`src/rtl/lambdagen_pkg.sv`:
```
// Shared widths, lambdagen input_bus layout and scheduler state type.
package lambdagen_pkg;

   localparam int unsigned BUSW    = 128;
   localparam int unsigned FLD_W   = 16;
   localparam int unsigned TID_LSB = 112;
   localparam int unsigned Z1_LSB  = 96;

   typedef enum logic [1:0] {
      RUN   = 2'd0,
      DRAIN = 2'd1,
      DONE  = 2'd2
   } sched_state_t;

   // Index width for n items, never narrower than one bit.
   function automatic int unsigned idx_w(input int unsigned n);
      return (n < 2) ? 1 : $clog2(n);
   endfunction

   // Width of a counter that must hold the value n itself.
   function automatic int unsigned cnt_w(input int unsigned n);
      return $clog2(n + 1);
   endfunction

endpackage

```
`src/rtl/lambdagen_issue_sched_if.sv`:
```
// Request, lambdagen and control signals of the issue scheduler.
interface lambdagen_issue_sched_if #(
   parameter int unsigned NREQ = 4
);
   import lambdagen_pkg::*;

   localparam int unsigned SRCW = idx_w(NREQ);

   logic [NREQ-1:0]      req_valid;
   logic [NREQ-1:0]      req_ready;
   logic [NREQ*BUSW-1:0] req_bus;
   logic                 stall_in;
   logic                 lg_valid;
   logic [BUSW-1:0]      lg_bus;
   logic                 lg_stall;
   logic                 lg_dovalid;
   logic                 res_valid;
   logic [SRCW-1:0]      res_src;
   logic                 credit_ret;
   logic                 flush;
   logic                 flush_done;
   logic                 idle;
   logic                 err;

   modport master (
      output req_valid, req_bus, stall_in, lg_dovalid, credit_ret, flush,
      input  req_ready, lg_valid, lg_bus, lg_stall, res_valid, res_src, flush_done, idle, err
   );

   modport slave (
      input  req_valid, req_bus, stall_in, lg_dovalid, credit_ret, flush,
      output req_ready, lg_valid, lg_bus, lg_stall, res_valid, res_src, flush_done, idle, err
   );

endinterface

```
`src/rtl/lg_tag_fifo.sv`:
```
// Synchronous FIFO holding the source tag of every triangle in flight.
module lg_tag_fifo
   import lambdagen_pkg::*;
#(
   parameter int unsigned WIDTH = 2,
   parameter int unsigned DEPTH = 8
) (
   input  logic                      clk,
   input  logic                      rst,
   input  logic                      push,
   input  logic                      pop,
   input  logic [WIDTH-1:0]          din,
   output logic [WIDTH-1:0]          dout,
   output logic                      empty,
   output logic                      full,
   output logic [cnt_w(DEPTH)-1:0]   count
);

   localparam int unsigned AW = idx_w(DEPTH);
   localparam int unsigned CW = cnt_w(DEPTH);

   logic [WIDTH-1:0] mem [DEPTH];
   logic [AW-1:0]    wr_ptr;
   logic [AW-1:0]    rd_ptr;
   logic [CW-1:0]    cnt;
   logic             do_push;
   logic             do_pop;

   function automatic logic [AW-1:0] wrap_inc(input logic [AW-1:0] p);
      return (p == AW'(DEPTH - 1)) ? '0 : p + AW'(1);
   endfunction

   assign do_push = push && !full;
   assign do_pop  = pop && !empty;

   always_ff @(posedge clk) begin
      if (rst) begin
         wr_ptr <= '0;
         rd_ptr <= '0;
         cnt    <= '0;
      end else begin
         if (do_push) wr_ptr <= wrap_inc(wr_ptr);
         if (do_pop)  rd_ptr <= wrap_inc(rd_ptr);
         if (do_push != do_pop) cnt <= do_push ? cnt + CW'(1) : cnt - CW'(1);
      end
   end

   // Storage needs no reset; only the pointers define validity.
   always_ff @(posedge clk) begin
      if (do_push) mem[wr_ptr] <= din;
   end

   assign dout  = mem[rd_ptr];
   assign empty = (cnt == '0);
   assign full  = (cnt == CW'(DEPTH));
   assign count = cnt;

endmodule

```
`src/rtl/lambdagen_issue_sched.sv`:
```
// Round-robin, credit-limited issue of triangle sources into lambdagen,
// with in-order result tagging and a flush/drain handshake.
module lambdagen_issue_sched
   import lambdagen_pkg::*;
#(
   parameter int unsigned NREQ    = 4,
   parameter int unsigned CREDITS = 8
) (
   input logic                    clk,
   input logic                    rst,
   lambdagen_issue_sched_if.slave io
);

   localparam int unsigned SRCW = idx_w(NREQ);
   localparam int unsigned CW   = cnt_w(CREDITS);

   sched_state_t    state_q, state_d;
   logic [SRCW-1:0] rr_q;
   logic [SRCW-1:0] grant;
   logic            grant_found;
   logic [CW-1:0]   credits_q, credits_d;
   logic [CW-1:0]   inflight, inflight_d;
   logic            issue_ok, fire, res_pop;
   logic            err_q, err_d;
   logic            flush_done_q, flush_done_d;
   logic            fifo_empty, fifo_full;
   logic [SRCW-1:0] fifo_head;

   // First valid source at or after the round-robin pointer.
   always_comb begin
      grant_found = 1'b0;
      grant       = rr_q;
      for (int unsigned i = 0; i < NREQ; i++) begin
         if (!grant_found && io.req_valid[SRCW'((32'(rr_q) + i) % NREQ)]) begin
            grant_found = 1'b1;
            grant       = SRCW'((32'(rr_q) + i) % NREQ);
         end
      end
   end

   // flush is gated in directly so no grant is taken in the cycle it rises.
   assign issue_ok = (state_q == RUN) && !io.flush && !io.stall_in && !rst
                     && (credits_q != '0) && !fifo_full;
   assign fire     = issue_ok && grant_found;
   assign res_pop  = io.lg_dovalid && !io.stall_in && !fifo_empty;

   always_comb begin
      io.req_ready        = '0;
      io.req_ready[grant] = fire;
      io.lg_bus           = '0;
      for (int unsigned i = 0; i < NREQ; i++) begin
         if (grant == SRCW'(i)) io.lg_bus = io.req_bus[i*BUSW +: BUSW];
      end
   end

   assign io.lg_valid   = fire;
   assign io.lg_stall   = io.stall_in;
   assign io.res_valid  = res_pop;
   assign io.res_src    = fifo_head;
   assign io.flush_done = flush_done_q;
   assign io.err        = err_q;
   assign io.idle       = (state_q == RUN) && (inflight == '0) && (credits_q == CW'(CREDITS));

   lg_tag_fifo #(
      .WIDTH (SRCW),
      .DEPTH (CREDITS)
   ) u_tag_fifo (
      .clk   (clk),
      .rst   (rst),
      .push  (fire),
      .pop   (res_pop),
      .din   (grant),
      .dout  (fifo_head),
      .empty (fifo_empty),
      .full  (fifo_full),
      .count (inflight)
   );

   // Next state, credit accounting and sticky protocol error.
   always_comb begin
      state_d      = state_q;
      flush_done_d = 1'b0;
      credits_d    = credits_q;
      err_d        = err_q;
      inflight_d   = inflight + CW'(fire) - CW'(res_pop);

      case ({fire, io.credit_ret})
         2'b10:   credits_d = credits_q - CW'(1);
         2'b01:   if (credits_q != CW'(CREDITS)) credits_d = credits_q + CW'(1);
         default: credits_d = credits_q;
      endcase

      if ((io.lg_dovalid && !io.stall_in && fifo_empty) ||
          (io.credit_ret && (credits_q == CW'(CREDITS))))
         err_d = 1'b1;

      case (state_q)
         RUN:     if (io.flush) state_d = DRAIN;
         DRAIN: begin
            if (inflight_d == '0) begin
               state_d      = DONE;
               flush_done_d = 1'b1;
            end
         end
         DONE:    if (!io.flush) state_d = RUN;
         default: state_d = RUN;
      endcase
   end

   always_ff @(posedge clk) begin
      if (rst) begin
         state_q      <= RUN;
         rr_q         <= '0;
         credits_q    <= CW'(CREDITS);
         err_q        <= 1'b0;
         flush_done_q <= 1'b0;
      end else begin
         state_q      <= state_d;
         credits_q    <= credits_d;
         err_q        <= err_d;
         flush_done_q <= flush_done_d;
         if (fire) rr_q <= (grant == SRCW'(NREQ - 1)) ? '0 : grant + SRCW'(1);
      end
   end

endmodule

```
`src/flat_wrapper.sv`:
```
// flat-port wrapper written by rule: the top's interface ports become plain ports
module lambdagen_issue_sched_flat import lambdagen_pkg::*;
#(
   parameter int unsigned NREQ    = 4,
   parameter int unsigned CREDITS = 8
)
  (clk, rst, io_req_valid, io_req_bus, io_stall_in, io_lg_dovalid, io_credit_ret, io_flush, io_req_ready, io_lg_valid, io_lg_bus, io_lg_stall, io_res_valid, io_res_src, io_flush_done, io_idle, io_err);
  lambdagen_issue_sched_if #(.NREQ(NREQ)) io_i ();
  input logic clk;
  input logic rst;
  input wire logic [$bits(io_i.req_valid)-1:0] io_req_valid;
  input wire logic [$bits(io_i.req_bus)-1:0] io_req_bus;
  input wire logic [$bits(io_i.stall_in)-1:0] io_stall_in;
  input wire logic [$bits(io_i.lg_dovalid)-1:0] io_lg_dovalid;
  input wire logic [$bits(io_i.credit_ret)-1:0] io_credit_ret;
  input wire logic [$bits(io_i.flush)-1:0] io_flush;
  output wire logic [$bits(io_i.req_ready)-1:0] io_req_ready;
  output wire logic [$bits(io_i.lg_valid)-1:0] io_lg_valid;
  output wire logic [$bits(io_i.lg_bus)-1:0] io_lg_bus;
  output wire logic [$bits(io_i.lg_stall)-1:0] io_lg_stall;
  output wire logic [$bits(io_i.res_valid)-1:0] io_res_valid;
  output wire logic [$bits(io_i.res_src)-1:0] io_res_src;
  output wire logic [$bits(io_i.flush_done)-1:0] io_flush_done;
  output wire logic [$bits(io_i.idle)-1:0] io_idle;
  output wire logic [$bits(io_i.err)-1:0] io_err;
  assign io_i.req_valid = io_req_valid;
  assign io_i.req_bus = io_req_bus;
  assign io_i.stall_in = io_stall_in;
  assign io_i.lg_dovalid = io_lg_dovalid;
  assign io_i.credit_ret = io_credit_ret;
  assign io_i.flush = io_flush;
  assign io_req_ready = io_i.req_ready;
  assign io_lg_valid = io_i.lg_valid;
  assign io_lg_bus = io_i.lg_bus;
  assign io_lg_stall = io_i.lg_stall;
  assign io_res_valid = io_i.res_valid;
  assign io_res_src = io_i.res_src;
  assign io_flush_done = io_i.flush_done;
  assign io_idle = io_i.idle;
  assign io_err = io_i.err;
  lambdagen_issue_sched #(.NREQ(NREQ), .CREDITS(CREDITS)) u_core (.clk(clk), .rst(rst), .io(io_i));
endmodule
```
`config.mk`:
```
export PLATFORM = ihp-sg13g2
export DESIGN_NAME = lambdagen_issue_sched_flat
export DESIGN_NICKNAME = d
export VERILOG_FILES = /design/src/rtl/lambdagen_pkg.sv /design/src/rtl/lambdagen_issue_sched_if.sv /design/src/rtl/lg_tag_fifo.sv /design/src/rtl/lambdagen_issue_sched.sv /design/src/flat_wrapper.sv
export SDC_FILE = /design/constraint.sdc
export NUM_CORES = 1
export LEC_CHECK = 0
export BUFFER_PORTS_ARGS = -buffer_cell sg13g2_buf_2
export CORE_AREA = 22 22 204 207
export DETAILED_ROUTE_END_ITERATION = 16
export DIE_AREA = 0 0 226 229
export GPL_ROUTABILITY_DRIVEN = 1
export PLACE_DENSITY = 0.67
export SLEW_MARGIN = 0
export SYNTH_ARGS = -nofsm -noshare
export SYNTH_HDL_FRONTEND = slang
export SYNTH_SLANG_ARGS = --single-unit
export TNS_END_PERCENT = 30
```
`constraint.sdc`:
```
create_clock -name clk -period 1.15 [get_ports clk]
set_clock_uncertainty 0.1 [all_clocks]
set_input_delay 0.0575 -clock clk [delete_from_list [all_inputs] [get_ports clk]]
set_output_delay 0.0575 -clock clk [all_outputs]
set_load 0.05 [all_outputs]
```
==> impl_metrics.env, run 1 <==
export IMPL_total_power_mw=8.81
export IMPL_grt_setup_unrepaired="true"
export IMPL_numCtsBuffers=9
export IMPL_first_global_vias=7114
export IMPL_endpoint_kind="primary output"
export IMPL_port_buffers=661
export IMPL_violations="negative setup slack"
export IMPL_grt_max_degree=9
export IMPL_arrival_ps=1510
export IMPL_gp_congestion=0.791
export IMPL_start_kind="register"
export IMPL_path_clk_slew_ps=30
export IMPL_worstMarginPinSlew_ps=233
export IMPL_h_tree_depth=3
export IMPL_avgSynthCellArea_um2=25.0
export IMPL_cts_sinks=39
export IMPL_ys_ff_latch=39
export IMPL_p_leak_nw=1110
export IMPL_cts_tree="built"
export IMPL_place_inst=1131
export IMPL_grt_first_pass_wirelength_um=74300
export IMPL_critical_path_required_ps=990
export IMPL_drv_fanout=0
export IMPL_grt_antenna_before_repair=1
export IMPL_synthDistinctLibCells=34
export IMPL_die_area_um2=51800
export IMPL_synth_area_leaders="mux4_1, dfrbpq_1, mux2_1, buf_8, nor2_1"
export IMPL_place_area_um2=16500
export IMPL_drc=0
export IMPL_status="finished, violations left"
export IMPL_core_um2=33000
export IMPL_layout_setup_ws_ps=-522
export IMPL_synthCells=369
export IMPL_clock_latency_ps=170
export IMPL_nNetsFinal=1674
export IMPL_drv_cap=0
export IMPL_fin_area_um2=18500
export IMPL_drtIter0Drc=768
export IMPL_gr_total_overflow=0
export IMPL_yosys_area_top_type="mux4_1"
export IMPL_syn_to_final_growth_pct=101
export IMPL_rows=48
export IMPL_hold_violations=0
export IMPL_layoutNonFillerInstCount=1151
export IMPL_syn_area_um2=9230
export IMPL_dp_hpwl_um=53400
export IMPL_fp_dieH_um=229
export IMPL_diodes=0
export IMPL_fin_setup_tns_ps=-60490
export IMPL_root_buffer="buf_8"
export IMPL_final_common_cell="buf_2"
export IMPL_drv_slew=0
export IMPL_dpl_worst_slack_ps=-809
export IMPL_clock_path_buffers=2
export IMPL_wl_um=60800
export IMPL_cp_cell_sequence="nand2_2, a21o_1, a221oi_1, buf_2, buf_1, buf_8, buf_8, mux4_1, buf_4"
export IMPL_max_stage_delay_ps=270
export IMPL_synth_warnings=1
export IMPL_crit_slowest_cell="mux4_1"
export IMPL_initial_core_util_pct=28.0
export IMPL_fmax_mhz=598
export IMPL_fin_crit_sh_pct=145
export IMPL_slew_headroom_pct=90.7
export IMPL_drtAntennaViolNets=0
export IMPL_critPathKind="register to primary output"
export IMPL_num_vias=7152
export IMPL_nWellTaps=0
export IMPL_yosysSeqAreaShare_pct=20.7
export IMPL_final_cell_mix="buf_2, mux4_1, buf_8"
export IMPL_synth_top_area_share_pct=54.5
export IMPL_die_w_um=226
export IMPL_hp_class="input pin to register"
export IMPL_crit_top_cell="buf_8"
export IMPL_fin_crit_ps=1670
export IMPL_setup_viol=165
export IMPL_dr_pass1_iters=4
export IMPL_ir_drop_uv=9650
export IMPL_globalRouteTotalUtil_pct=14.1
export IMPL_via_per_inst=6.21
export IMPL_drive_above_1_share_pct=67.2
export IMPL_crit_fanout=8
export IMPL_power_density_nw_per_um2=476
export IMPL_io_pins=662
export IMPL_wire_per_inst_um=52.8
-- state kept, by name, summed over array words and instances (netlist names), named ones only --
name                      count
u_core.credits_q              4
u_core.io.err                 1
u_core.io.flush_done          1
u_core.rr_q                   2
u_core.state_q                2
u_core.u_tag_fifo.count       4
u_core.u_tag_fifo.mem        16
u_core.u_tag_fifo.rd_ptr      3
u_core.u_tag_fifo.wr_ptr      3
-- stage by stage --
step,hold slack [ps],utilization (%)
2_1_floorplan,117,-
3_3_place_gp,199,49.8
3_5_place_dp,201,49.9
4_1_cts,42.5,54.4
5_1_grt,54.2,56.1
6_report,51.3,56.1
-- synthesized netlist by cell type --
cell type and n:
nand3_1 7, nand2b_1 6, nor3_1 4, a21o_1 3, o21ai_1 5, tiehi 1
xor2_1 2, xnor2_1 4, inv_1 9, nand3b_1 3, dfrbpq_1 39, nor4_2 2
buf_2 15, or3_1 2, buf_8 10, buf_4 8, inv_4 1, or2_1 3
and2_1 4, nor4_1 2, nor2b_1 9, nand4_1 5, nor2_1 21, or4_1 2
a221oi_1 3, nor3_2 3, and3_1 2, mux2_1 28, a22oi_1 3, a21oi_1 8
mux4_1 132, buf_1 14, nand2_1 8, nand2_2 1
-- final timing paths --
check	start	cells after the start	end	slack, ps
worst max-delay path	u_core.rr_q[1]	9	io_lg_bus[45]	-520
worst min-delay path	io_credit_ret	3	u_core.io.err	50
worst max register to register	u_core.rr_q[1]	10	u_core.rr_q[0]	-240
worst min register to register	u_core.io.err	2	u_core.io.err	210
-- area by class of cell --
| class | count | area, um^2 |
|---|---|---|
| tie | 39 | 283 |
| timing repair buffer | 781 | 9310 |
| clock buffer | 9 | 212 |
| sequential | 39 | 1920 |
| fill | 1708 | 14500 |
| multi-input combinational | 272 | 6720 |
| inverter | 10 | 59.9 |
| clock inverter | 1 | 5.44 |
-- worst max-delay path: cells and delay by family (launching register included) --
kind,cells,cell delay (ps)
DFF,1,200
and+or+nand+nor,1,40
AOI/OAI and AO/OA,2,260
buffers and inverters,5,590
muxes,1,270
-- metal layers --
layer	wire length, um	up-vias	track usage (%)
Metal4	4100	16	1.87
Metal3	25000	381	21.4
Metal5	240	-	0.114
Metal1	-	3261	-
Metal2	31400	3494	34.7
-- power breakdown --
part           switching [mW]  total, mW  internal [mW]
clock network           0.345      0.922          0.576
logic                    2.80       5.91           3.12
registers              0.0287       1.97           1.94
total                    3.17       8.81           5.64
-- kinds of logic after synthesis --
group	share of synthesized area [%]
buf+inv	7.04
xor+xnor	0.943
simple gates	8.75
compound gates	2.51
mux	60.0
other cells	0.0786
flops	20.7
-- what timing repair did --
action	CTS	global route
hold buffers	0	0
resized for setup	200	59
setup endpoints to repair	168	173
setup buffers	9	3
pin swaps	15	4
Power figures use the tool's default switching activity.
==> run 2: changes to the inputs <==
--- a/config.mk
+++ b/config.mk
@@ -11,6 +11,7 @@
 export DIE_AREA = 0 0 226 229
 export GPL_ROUTABILITY_DRIVEN = 1
 export PLACE_DENSITY = 0.67
+export RECOVER_POWER = 50
 export SLEW_MARGIN = 0
 export SYNTH_ARGS = -nofsm -noshare
 export SYNTH_HDL_FRONTEND = slang
==> impl_metrics.env, run 2 (synthesis results as in run 1) <==
export IMPL_wl_metal2_um=31400
export IMPL_drv_fanout=0
export IMPL_numCtsBuffers=9
export IMPL_hp_class="input pin to register"
export IMPL_hold_violations=0
export IMPL_clock_path_buffers=2
export IMPL_endpoint_kind="primary output"
export IMPL_core_um2=33000
export IMPL_power_density_nw_per_um2=476
export IMPL_num_vias=7192
export IMPL_worstMarginPinSlew_ps=235
export IMPL_first_global_vias=7114
export IMPL_fmax_mhz=601
export IMPL_wl_um=60800
export IMPL_drtAntennaViolNets=0
export IMPL_final_cell_mix="buf_2, mux4_1, buf_8"
export IMPL_io_pins=662
export IMPL_fp_dieH_um=229
export IMPL_cts_tree="built"
export IMPL_critical_path_required_ps=990
export IMPL_drv_cap=0
export IMPL_grt_first_pass_wirelength_um=74300
export IMPL_grt_max_degree=9
export IMPL_grt_setup_unrepaired="true"
export IMPL_dr_pass1_iters=4
export IMPL_crit_fanout=8
export IMPL_drive_above_1_share_pct=66.9
export IMPL_syn_to_final_growth_pct=100
export IMPL_layout_setup_ws_ps=-515
export IMPL_root_buffer="buf_8"
export IMPL_nWellTaps=0
export IMPL_whs_ps=50.1
export IMPL_gp_congestion=0.791
export IMPL_setup_viol=165
export IMPL_h_tree_depth=3
export IMPL_diodes=0
export IMPL_wire_per_inst_um=52.8
export IMPL_ctsHoldBuffers=0
export IMPL_cts_sinks=39
export IMPL_slew_headroom_pct=90.6
export IMPL_layoutNonFillerInstCount=1151
export IMPL_dp_hpwl_um=53400
export IMPL_globalRouteTotalUtil_pct=14.1
export IMPL_nNetsFinal=1674
export IMPL_drc=0
export IMPL_clock_latency_ps=170
export IMPL_arrival_ps=1510
export IMPL_port_buffers=661
export IMPL_fin_setup_tns_ps=-60460
export IMPL_metal4WireLength_um=4160
export IMPL_rows=48
export IMPL_initial_core_util_pct=28.0
export IMPL_final_common_cell="buf_2"
export IMPL_largest_register_ffs=16
export IMPL_start_kind="register"
export IMPL_violations="negative setup slack"
export IMPL_drtIter0Drc=780
export IMPL_gr_total_overflow=0
export IMPL_ir_drop_uv=9650
export IMPL_dpl_worst_slack_ps=-809
export IMPL_die_area_um2=51800
export IMPL_wl_metal3_um=25000
export IMPL_grt_antenna_before_repair=1
export IMPL_critPathKind="register to primary output"
export IMPL_drv_slew=0
export IMPL_die_w_um=226
export IMPL_fin_crit_ps=1670
export IMPL_p_leak_nw=1110
export IMPL_place_inst=1131
export IMPL_via_per_inst=6.25
export IMPL_path_clk_slew_ps=30
export IMPL_fin_crit_sh_pct=145
export IMPL_regMostFlops="u_core.u_tag_fifo.mem"
export IMPL_status="finished, violations left"
run 2: worst max-delay path: stages (launching register included):
cell and delay [ps]:
dfrbpq_2 200, nand2_2 40, a21o_1 110, a221oi_1 150, buf_2 150, buf_1 100
buf_8 100, buf_8 110, mux4_1 260, buf_4 130
run 2: final timing paths:
path                       start             end  slack (ps)  cells after the start
setup reg to reg  u_core.rr_q[1]  u_core.rr_q[0]        -240                     10
setup / recovery  u_core.rr_q[1]   io_lg_bus[45]        -520                      9
hold / removal     io_credit_ret   u_core.io.err          50                      3
hold reg to reg    u_core.io.err   u_core.io.err         210                      2
run 2: routing by layer:
metal | vias up | GRT usage, % | part of all wire, %
Metal5 | - | 0.114 | 0.48
Metal4 | 22 | 1.87 | 6.8
Metal3 | 390 | 21.4 | 41
Metal2 | 3521 | 34.7 | 52
Metal1 | 3259 | - | -
run 2: area by class of cell:
cell class                 count  area [um^2]
fill                        1711        14500
timing repair buffer         781         9300
multi-input combinational    272         6720
sequential                    39         1920
tie                           39          283
clock buffer                   9          212
inverter                      10         59.9
clock inverter                 1         5.44
run 2: power breakdown:
| part | switching (mW) | internal (mW) | total (mW) |
|---|---|---|---|
| registers | 0.0286 | 1.94 | 1.97 |
| clock network | 0.346 | 0.576 | 0.922 |
| logic | 2.80 | 3.11 | 5.91 |
| total | 3.17 | 5.63 | 8.80 |
run 2: metrics by stage:
| stage | util (%) | total power, mW | instance area, um^2 |
|---|---|---|---|
| global route | 56.1 | 9.05 | 18500 |
| global placement | 49.8 | 6.89 | 16400 |
| CTS | 54.4 | 8.46 | 18000 |
| detailed placement | 49.9 | 6.93 | 16500 |
| finish | 56.1 | 8.80 | 18500 |
| floorplan | - | 5.16 | 9740 |
run 2: what timing repair did:
action,4_1_cts,5_1_grt
setup endpoints to repair,168,173
pin swaps,15,4
gates resized for setup,200,59
setup buffers,9,3
